### src/rtl/serial_wide_adder_ctrl.sv
// Wide adder sequencer: adds two NBYTES-byte operands one byte per clock
// through a single shared 8-bit binary_adder, LSB first, with a registered
// carry chain between slices. Presents sum/cout/ovf with a one-cycle done.

// Shared 8-bit ripple adder slice.
module binary_adder (
    input  logic [7:0] A,
    input  logic [7:0] B,
    input  logic       Cin,
    output logic [7:0] SUM,
    output logic       Cout
);
    assign {Cout, SUM} = {1'b0, A} + {1'b0, B} + {8'b0, Cin};
endmodule

module serial_wide_adder_ctrl #(
    parameter int NBYTES = 4
) (
    input  logic                clk,
    input  logic                rst_n,
    input  logic                start,
    input  logic [8*NBYTES-1:0] a,
    input  logic [8*NBYTES-1:0] b,
    input  logic                cin,
    output logic                busy,
    output logic                done,
    output logic [8*NBYTES-1:0] sum,
    output logic                cout,
    output logic                ovf
);
    localparam int W  = 8 * NBYTES;
    localparam int IW = $clog2(NBYTES);

    typedef enum logic [1:0] {IDLE, RUN, DONE} state_t;

    state_t          state_reg, state_next;
    logic [W-1:0]    opa_reg, opb_reg, res_reg, res_next;
    logic            carry_reg;
    logic [IW-1:0]   idx_reg;

    logic [7:0]      a_bytes [NBYTES];
    logic [7:0]      b_bytes [NBYTES];
    logic [7:0]      add_a, add_b, add_sum;
    logic            add_cout;
    logic            last_byte;
    logic            accept;

    // Split the latched operands into byte lanes for the slice mux.
    genvar gi;
    generate
        for (gi = 0; gi < NBYTES; gi++) begin : g_lanes
            assign a_bytes[gi] = opa_reg[gi*8 +: 8];
            assign b_bytes[gi] = opb_reg[gi*8 +: 8];
        end
    endgenerate

    assign add_a     = a_bytes[idx_reg];
    assign add_b     = b_bytes[idx_reg];
    assign last_byte = (idx_reg == IW'(NBYTES - 1));
    // A new request is taken in IDLE or DONE, never while a sequence runs.
    assign accept    = start && (state_reg != RUN);

    binary_adder u_adder (
        .A    (add_a),
        .B    (add_b),
        .Cin  (carry_reg),
        .SUM  (add_sum),
        .Cout (add_cout)
    );

    // Result register with the current slice merged in at the active index.
    always_comb begin
        res_next = res_reg;
        res_next[{idx_reg, 3'b000} +: 8] = add_sum;
    end

    // State register.
    always_ff @(posedge clk or negedge rst_n) begin
        if (!rst_n) begin
            state_reg <= IDLE;
        end else begin
            state_reg <= state_next;
        end
    end

    // Next-state logic.
    always_comb begin
        state_next = state_reg;
        case (state_reg)
            IDLE:    if (start) state_next = RUN;
            RUN:     if (last_byte) state_next = DONE;
            DONE:    state_next = start ? RUN : IDLE;
            default: state_next = IDLE;
        endcase
    end

    // Operand latch, carry chain, byte index and internal result.
    always_ff @(posedge clk or negedge rst_n) begin
        if (!rst_n) begin
            opa_reg   <= '0;
            opb_reg   <= '0;
            res_reg   <= '0;
            carry_reg <= 1'b0;
            idx_reg   <= '0;
        end else if (accept) begin
            opa_reg   <= a;
            opb_reg   <= b;
            carry_reg <= cin;
            idx_reg   <= '0;
        end else if (state_reg == RUN) begin
            res_reg   <= res_next;
            carry_reg <= add_cout;
            idx_reg   <= last_byte ? '0 : idx_reg + 1'b1;
        end
    end

    // Visible results change only on the completion edge.
    always_ff @(posedge clk or negedge rst_n) begin
        if (!rst_n) begin
            sum  <= '0;
            cout <= 1'b0;
            ovf  <= 1'b0;
        end else if (state_reg == RUN && last_byte) begin
            sum  <= res_next;
            cout <= add_cout;
            ovf  <= (opa_reg[W-1] == opb_reg[W-1]) && (add_sum[7] != opa_reg[W-1]);
        end
    end

    assign busy = (state_reg == RUN);
    assign done = (state_reg == DONE);

endmodule

### config.mk
export PLATFORM = ihp-sg13g2
export DESIGN_NAME = serial_wide_adder_ctrl
export DESIGN_NICKNAME = d
export VERILOG_FILES = /design/src/rtl/serial_wide_adder_ctrl.sv
export SDC_FILE = /design/constraint.sdc
export NUM_CORES = 1
export LEC_CHECK = 0
export ABC_AREA = 1
export BUFFER_PORTS_ARGS = -buffer_cell sg13g2_buf_2
export CAP_MARGIN = 5
export CELL_PAD_IN_SITES_DETAIL_PLACEMENT = 2
export CELL_PAD_IN_SITES_GLOBAL_PLACEMENT = 2
export CORE_MARGIN = 24
export CORE_UTILIZATION = 39
export CTS_BUF_LIST = sg13g2_buf_8
export DETAILED_ROUTE_END_ITERATION = 6
export PLACE_DENSITY = 0.84
export SLEW_MARGIN = 20
export SYNTH_ARGS = -nofsm -noshare
export SYNTH_HDL_FRONTEND = slang
export SYNTH_SLANG_ARGS = --single-unit
### constraint.sdc
create_clock -name clk -period 2.16 [get_ports clk]
set_input_delay 0 -clock clk [delete_from_list [all_inputs] [get_ports clk]]
set_output_delay 0 -clock clk [all_outputs]
set_load 0.05 [all_outputs]
# Yosys cells after proc, flatten, opt, wreduce, memory -nomap -nowiden
# Cells that the tools add are included.
[op_classes]
n_shift = 2
add_sub_neg = 4
n_eq_ne = 8
reduce_logical = 7
n_lt_le_gt_ge = 1
muxes = 16
bitwise = 2
[ops]
columns = ["operator", "n"]
rows = [
  ["$bmux W8 S2", 2],
  ["$bwmux W32", 1],
  ["$mux W8", 4],
  ["$shift A8 B7 Y32 const A", 1],
  ["$shiftx A8 B7 Y32", 1],
  ["$mux W2", 5],
  ["$add A8 B8 Y9", 1],
  ["$add A9 B1 Y9", 1],
  ["$neg A5 Y7", 1],
  ["$pmux W2 S3", 1],
  ["$eq A2 B2 Y1 const B", 2],
  ["$ne A2 B1 Y1 const B", 2],
  ["$reduce_and A2 Y1", 2],
  ["$ge A3 B3 Y1 const B", 1],
  ["$logic_and A1 B1 Y1", 3],
  ["$mux W1", 3],
  ["$not A2 Y3", 1],
  ["$add A2 B1 Y2 const B", 1],
  ["$eq A2 B1 Y1 const B", 1],
  ["$logic_not A2 Y1", 1],
  ["$ne A2 B2 Y1 const B", 1],
  ["$reduce_bool A2 Y1", 1],
  ["$eq A1 B1 Y1", 1],
  ["$ne A1 B1 Y1", 1],
  ["$not A1 Y1", 1],
]
[word_totals]
elab_cells = 49
out_inout_bits = 36
ff_bits = 135
in_bits = 68

# Logic depth before layout (Yosys ltp)
# Gate-level depths: netlist of run 1.
[logic_depth]
ltp_word = 8
depth_mapped = 24
mapped_depth_nobuf = 24

# Hierarchy
# From an unflattened synthesis of run 1, not the netlist that was laid out.
[unflattened]
cells_unflattened = 755
area_unflattened_um2 = 11617.0
[modules_own_cells]
columns = ["module", "cells_per_inst", "seq_area_each_um2", "n_inst", "area_per_inst_um2"]
rows = [
  ["serial_wide_adder_ctrl", 695, 6221.6, 1, 11047.3],
  ["binary_adder", 60, 0.0, 1, 569.7],
]

# Least setup slack after synthesis of run 1
# Ideal clock, no wire load.
[synth_path]
path_kind = "register to register"
startpoint = "register idx_reg[1]"
endpoint = "register res_reg[14]"
setup_time_ps = 130
required_ps = 2030
path_buffers = 2
path_stages_with_launch = 20
synth_period_minus_slack_ps = 1671
arrival_time_ps = 1541
setup_slack_ps = 489
cell_sequence = "dfrbpq_1 -> buf_4 -> nor2_1 -> buf_4 -> a21oi_2 -> nand2_1 -> nand2_2 -> nand2_2 -> o21ai_1 -> nand2_1 -> nand2_2 -> nand2_2 -> nand2_2 -> nand2_2 -> nand2_2 -> nand2_2 -> nand2_2 -> xor2_1 -> a21oi_2 -> a21oi_1"
[synth_between]
elab_chain_cells = 8
elab_cells_between_ends = 13
classes_between = "3 x add/sub; 2 x shift; 7 x mux; 1 x bitwise"
[synth_lines]
columns = ["element", "line", "text"]
rows = [
  ["start, declared", "39", "logic [IW-1:0] idx_reg;"],
  ["start signal, assigned", "113", "idx_reg <= last_byte ? '0 : idx_reg + 1'b1;"],
  ["$not A2 Y3 (implied by the code)", "57, 58", ""],
  ["$bmux W8 S2 (on tied branches)", "57, 58", ""],
  ["$mux W8 (on tied branches) (2 in a row)", "57, 58", ""],
  ["$add A8 B8 Y9", "13", "assign {Cout, SUM} = {1'b0, A} + {1'b0, B} + {8'b0, Cin};"],
  ["$add A9 B1 Y9", "13", ""],
  ["$shiftx A8 B7 Y32", "74", "res_next[{idx_reg, 3'b000} +: 8] = add_sum;"],
  ["$bwmux W32 *", "74", ""],
  ["end signal, assigned", "111", "res_reg <= res_next;"],
  ["end, declared", "37", "logic [W-1:0] opa_reg, opb_reg, res_reg, res_next;"],
]
# Mark *: on every way between the ends. The rest lies on a longest branch, timed or not. The select of a mux whose other input is x is not followed.
# A chain may end at the register's enable or synchronous reset.

# Worst setup path after layout of run 1
[layout_path]
startpoint = "register idx_reg[0]"
endpoint = "register ovf"
[layout_between]
elab_chain_cells = 8
elab_cells_between_ends = 13
classes_between = "2 x add/sub; 2 x eq/ne; 6 x mux; 1 x bitwise; 2 x reduce/logical"
[layout_lines]
columns = ["element", "line", "text"]
rows = [
  ["$not A2 Y3 (implied by the code)", "57, 58", ""],
  ["$bmux W8 S2 (on tied branches)", "57, 58", ""],
  ["$mux W8 (on tied branches) (2 in a row)", "57, 58", ""],
  ["$add A8 B8 Y9", "13", ""],
  ["$add A9 B1 Y9", "13", ""],
  ["$ne A1 B1 Y1", "126", "ovf <= (opa_reg[W-1] == opb_reg[W-1]) && (add_sum[7] != opa_reg[W-1]);"],
  ["$logic_and A1 B1 Y1", "126", ""],
  ["end signal, assigned", "126", ""],
  ["end, declared", "29", "output logic ovf"],
]
# Parallel ways exist; a longest one is shown, timed or not. The select of a mux whose other input is x is not followed.

==> results of run 1 <==
synthesized netlist by cell type (all sizes together):
| cell | instances |
|---|---|
| nand4 | 3 |
| xor2 | 11 |
| or2 | 1 |
| inv | 28 |
| mux2 | 59 |
| xnor2 | 1 |
| nand3 | 22 |
| nor2 | 57 |
| buf | 35 |
| nand2b | 5 |
| dfrbpq | 127 |
| and2 | 2 |
| nor2b | 21 |
| nand2 | 83 |
| a21oi | 67 |
| o21ai | 24 |
| a22oi | 18 |
metrics by stage:
stage	TNS (ns)	worst slack [ns]	area, sq um
2_1_floorplan	0	0.489	10600
3_3_place_gp	0	0.149	11700
3_5_place_dp	0	0.0119	11700
4_1_cts	0	0.00546	14000
5_1_grt	-0.508	-0.0874	14200
6_report	0	0.0101	14200
layout make-up:
class | count | area [sq um]
multi-input cells | 374 | 3910
inverters | 28 | 154
repair buffers | 256 | 2710
fillers | 1511 | 12000
clock inverters | 1 | 5.44
clock buffers | 49 | 1160
flip-flops and latches | 127 | 6230
logic make-up after synthesis:
group	Yosys count	share of synthesized area
AO/OA/AOI/OAI	109	0.0984
XOR/XNOR	12	0.0164
buffers and inverters	63	0.0478
flip-flops	127	0.587
multiplexers	59	0.101
AND/OR/NAND/NOR	194	0.149
worst max path at each step:
stage / to / from / slack, ns
finish: ovf / idx_reg[0] / 0.01
global route: ovf / idx_reg[0] / -0.09
CTS: res_reg[23] / idx_reg[0] / 0.005
detailed placement: sum[14] / idx_reg[0] / 0.01
global placement: sum[6] / idx_reg[0] / 0.15
floorplan: res_reg[14] / idx_reg[1] / 0.49
what timing repair did:
item / 4_1_cts / 5_1_grt
gates cloned: 0 / 0
gates resized for setup: 0 / 22
setup endpoints to repair: 2 / 41
pin swaps: 0 / 10
setup buffers: 1 / 16
hold endpoints to repair: 72 / 0
hold buffers: 67 / 0
per-layer routing:
layer / vias up / routed length, microns / track usage
Metal1: 2539 / - / -
Metal2: 2554 / 17400 / 0.242
Metal5: - / 0 / 0
Metal3: 145 / 12400 / 0.128
Metal4: 0 / 1400 / 0.00194
critical path: cells and delay by family, from the launching register on:
kind | cells | cell delay (ns)
buf+inv | 3 | 0.33
compound gates | 2 | 0.26
flops | 1 | 0.25
simple gates | 19 | 1.16
==> impl_metrics.env, run 1 <==
export IMPL_worstHoldStart="a[25]"
export IMPL_required_ns=2.34
export IMPL_synthCells=564
export IMPL_drive_above_1_share=0.241
export IMPL_nNetsFinal=904
export IMPL_ant_nets=0
export IMPL_drt_iter0_drc=322
export IMPL_final_common_cell="dfrbpq_1"
export IMPL_max_clock_freq_mhz=465
export IMPL_area_growth_synth_to_final_pct=33.7
export IMPL_dpl_hpwl_mm=19.3
export IMPL_yosysTopAreaCell="dfrbpq_1"
export IMPL_crit_path_top_delay_cell="dfrbpq_2"
export IMPL_final_max_slew_viol_count=0
export IMPL_end_kind="flip-flop"
export IMPL_dp_cells=701
export IMPL_fin_crit_sh=0.995
export IMPL_whs_ns=0.244
export IMPL_yosysSeqAreaShare=0.587
export IMPL_rsz0062_at_grt="yes"
export IMPL_hold_viol_final=0
export IMPL_track_usage=0.0898
export IMPL_grt_pass1_wl_mm=45.3
export IMPL_n_tap_cell=0
export IMPL_max_cap_violations=0
export IMPL_crit_chain="nor2_2, buf_2, nand2_2, o21ai_1, inv_1, nand2_2, nand2_2, nand2_2, o21ai_1, nand2_1, nand2_2, nand2_2, nand2_2, nand2_2, nand2_2, nand2_2, nand2_2, nand2_2, nand3_1, buf_4, nand2_2, nand2b_2, nand3_1, nand2_1"
export IMPL_h_tree_depth=5
export IMPL_grt_start_max_net_pins=17
export IMPL_synth_area_leaders="dfrbpq_1 (59%), mux2_1 (10%), a21oi_1 (5.4%)"
export IMPL_r2r_setup_slack_ns=0.01
export IMPL_setup_violations_final=0
export IMPL_min_delay_path_class="primary input to flip-flop"
export IMPL_ff2ff_path_depth=24
export IMPL_ys_warn_count=1
export IMPL_hold_path_depth=4
export IMPL_pin_count=104
export IMPL_rr_endpoint="ovf"
export IMPL_drt_total_wl_mm=31.2
export IMPL_r2r_start="idx_reg[0]"
export IMPL_criticalPathCategory="flip-flop to flip-flop"
export IMPL_max_stage_delay_ns=0.25
export IMPL_fanout_violations=1
export IMPL_violations="fanout limit"
export IMPL_synth_top_area_frac=0.587
export IMPL_start_util=0.405
export IMPL_finalCriticalPeriod_ns=2.15
export IMPL_hold_end="opa_reg[25]"
export IMPL_synthesis_area_sq_um=10600
export IMPL_dieArea_sq_um=45300
export IMPL_final_cell_mix="dfrbpq_1 (125), buf_2 (113), buf_1 (73)"
export IMPL_numCtsBuffers=49
export IMPL_slew_headroom=0.835
export IMPL_worstPathArrival_ns=2.33
export IMPL_die_height_microns=213
export IMPL_die_w_microns=213
export IMPL_cts_tree="built"
export IMPL_critPathMaxFanout=6
export IMPL_drt_pass1_iterations=4
export IMPL_grt_pass1_vias=5648
export IMPL_antenna_found_initial=0
export IMPL_core_area_sq_um=26100
export IMPL_yosysUniqueCellTypes=26
export IMPL_root_buffer="buf_8"
export IMPL_io_buffers=103
export IMPL_cp_start_kind="flip-flop"
export IMPL_post_route_util=0.542
export IMPL_clock_latency_ns=0.31
export IMPL_viasPerCell=6.27
export IMPL_wl_per_cell_microns=37.3
export IMPL_gp_congestion=0.539
export IMPL_final_cells=835
export IMPL_path_common_cell="nand2_2"
export IMPL_vias=5238
export IMPL_skew_ns=0.00750
export IMPL_cts_buffer_depth=3
export IMPL_syn_avg_cell_area_sq_um=18.8
export IMPL_drc_errors=0
export IMPL_worst_pin_slew_ns=0.413
export IMPL_status="finished with violations"
export IMPL_gr_total_overflow=0
export IMPL_rows=42
export IMPL_diodes=0
export IMPL_syn_nets=632
export IMPL_path_clk_slew_ns=0.03
export IMPL_clock_sinks=127
export IMPL_ys_ff_latch=127
Power of run 1 is not shown: default switching activity piles up to over one toggle a cycle in this logic, so the estimate is an artifact.
==> run 2, diff against run 1 <==
--- a/config.mk
+++ b/config.mk
@@ -11,10 +11,10 @@
 export CELL_PAD_IN_SITES_DETAIL_PLACEMENT = 2
 export CELL_PAD_IN_SITES_GLOBAL_PLACEMENT = 2
 export CORE_MARGIN = 24
-export CORE_UTILIZATION = 39
+export CORE_UTILIZATION = 35
 export CTS_BUF_LIST = sg13g2_buf_8
 export DETAILED_ROUTE_END_ITERATION = 6
-export PLACE_DENSITY = 0.84
+export PLACE_DENSITY = 0.79
 export SLEW_MARGIN = 20
 export SYNTH_ARGS = -nofsm -noshare
 export SYNTH_HDL_FRONTEND = slang
==> constraint.sdc (replaced) <==
create_clock -name clk -period 1.8 [get_ports clk]
set_input_delay 0 -clock clk [delete_from_list [all_inputs] [get_ports clk]]
set_output_delay 0 -clock clk [all_outputs]
set_load 0.05 [all_outputs]
==> impl_metrics.env, run 2 (same netlist as run 1, synthesis figures left out) <==
export IMPL_drive_above_1_share=0.290
export IMPL_fin_crit_sh=1.22
export IMPL_io_buffers=103
export IMPL_antenna_found_initial=0
export IMPL_final_max_slew_viol_count=0
export IMPL_criticalPathCategory="flip-flop to flip-flop"
export IMPL_max_cap_violations=0
export IMPL_clock_sinks=127
export IMPL_status="finished with violations"
export IMPL_track_usage=0.0858
export IMPL_hold_viol_final=0
export IMPL_final_common_cell="dfrbpq_1"
export IMPL_cts_tree="built"
export IMPL_start_util=0.358
export IMPL_dieArea_sq_um=49300
export IMPL_grt_pass1_wl_mm=46.5
export IMPL_final_cell_mix="dfrbpq_1 (125), buf_2 (113), buf_1 (94)"
export IMPL_n_tap_cell=0
export IMPL_viasPerCell=6.12
export IMPL_gp_congestion=0.539
export IMPL_tns_ns=-9.30
export IMPL_worst_slack_ns=-0.404
export IMPL_drt_iter0_drc=312
export IMPL_clock_latency_ns=0.31
export IMPL_diodes=0
export IMPL_path_clk_slew_ns=0.03
export IMPL_slew_headroom=0.886
export IMPL_area_growth_synth_to_final_pct=39.2
export IMPL_finalCriticalPeriod_ns=2.20
export IMPL_critPathLaunch="idx_reg[0]"
export IMPL_violations="fanout limit, setup timing"
export IMPL_fanout_violations=1
export IMPL_drt_pass1_iterations=4
export IMPL_core_area_sq_um=29600
export IMPL_cp_start_kind="flip-flop"
export IMPL_end_kind="flip-flop"
export IMPL_cts_buffer_depth=3
export IMPL_h_tree_depth=5
export IMPL_dpl_hpwl_mm=19.7
export IMPL_nNetsFinal=935
export IMPL_worst_pin_slew_ns=0.287
export IMPL_wl_per_cell_microns=36.8
export IMPL_rsz0062_at_grt="yes"
export IMPL_critPathMaxFanout=6
export IMPL_skew_ns=0.0147
export IMPL_drt_total_wl_mm=31.8
export IMPL_fillCellCount=1772
export IMPL_vias=5302
export IMPL_die_height_microns=222
export IMPL_setup_violations_final=37
export IMPL_pin_count=104
export IMPL_ant_nets=0
export IMPL_drc_errors=0
export IMPL_gr_total_overflow=0
export IMPL_max_clock_freq_mhz=454
export IMPL_grt_pass1_vias=5809
export IMPL_die_w_microns=222
export IMPL_numCtsBuffers=49
export IMPL_required_ns=1.98
export IMPL_grt_start_max_net_pins=17
export IMPL_root_buffer="buf_8"
export IMPL_r2r_start="idx_reg[0]"
export IMPL_rows=45
export IMPL_min_delay_path_class="primary input to asynchronous set/reset pin"
export IMPL_whs_ns=0.0854
export IMPL_worstPathArrival_ns=2.38
[run 2: final timing paths]
| check | end | slack, ns | depth (start not counted) |
|---|---|---|---|
| setup / recovery | res_reg[22] | -0.40 | 20 |
| hold / removal | sum[17] | 0.09 | 2 |
| setup reg to reg | res_reg[22] | -0.40 | 20 |
| hold reg to reg | sum[28] | 0.30 | 2 |
| max in group asynchronous | sum[0] | 1.17 | 4 |
| min in group clk | opa_reg[7] | 0.25 | 3 |
[run 2: area by class of cell]
type                    count  area (sq um)  area share
clock buffers              49          1160      0.0784
clock inverters             1          5.44    0.000369
multi-input cells         374          4100       0.278
repair buffers            287          3100       0.210
flip-flops and latches    127          6230       0.422
inverters                  28           156      0.0106
[run 2: worst max-delay path: stages (launching register included)]
cell	delay, ns
dfrbpq_2	0.21
buf_2	0.09
nor2_2	0.15
nand2_2	0.09
nand2_1	0.05
nor2_1	0.08
nand2_2	0.08
a21oi_2	0.09
o21ai_1	0.20
nand2_1	0.15
nand2_2	0.07
nand2_2	0.06
nand2_2	0.05
nand2_2	0.05
nand2_2	0.05
nand2_2	0.06
nand2_2	0.05
xor2_1	0.19
buf_8	0.14
a21oi_2	0.08
a21oi_2	0.07
[run 2: repair_timing]
action                                 in CTS  in global routing
setup buffers                              24                 10
gates resized for setup                    18                 48
setup endpoints to repair                  28                 51
pin swaps                                   9                 13
hold buffers                               66                  0
endpoints found under the hold margin      68                  0
[run 2: per-layer routing]
| metal | track usage | wire length [microns] | vias to the layer above |
|---|---|---|---|
| Metal1 | - | - | 2607 |
| Metal2 | 0.230 | 18300 | 2588 |
| Metal3 | 0.123 | 12600 | 103 |
| Metal4 | 0.00279 | 925 | 4 |
| Metal5 | 0 | 10 | - |
[run 2: metrics by stage]
step,instance area [sq um],utilization,cells,setup slack (ns)
after detailed placement,12000,0.405,725,-0.205
after floorplan,10600,-,564,0.129
final,14700,0.499,866,-0.404
after CTS,14500,0.490,865,-0.0711
after global placement,12000,0.405,725,-0.0239
after global routing,14700,0.499,866,-0.523
Power of run 2 is left out for the same reason.
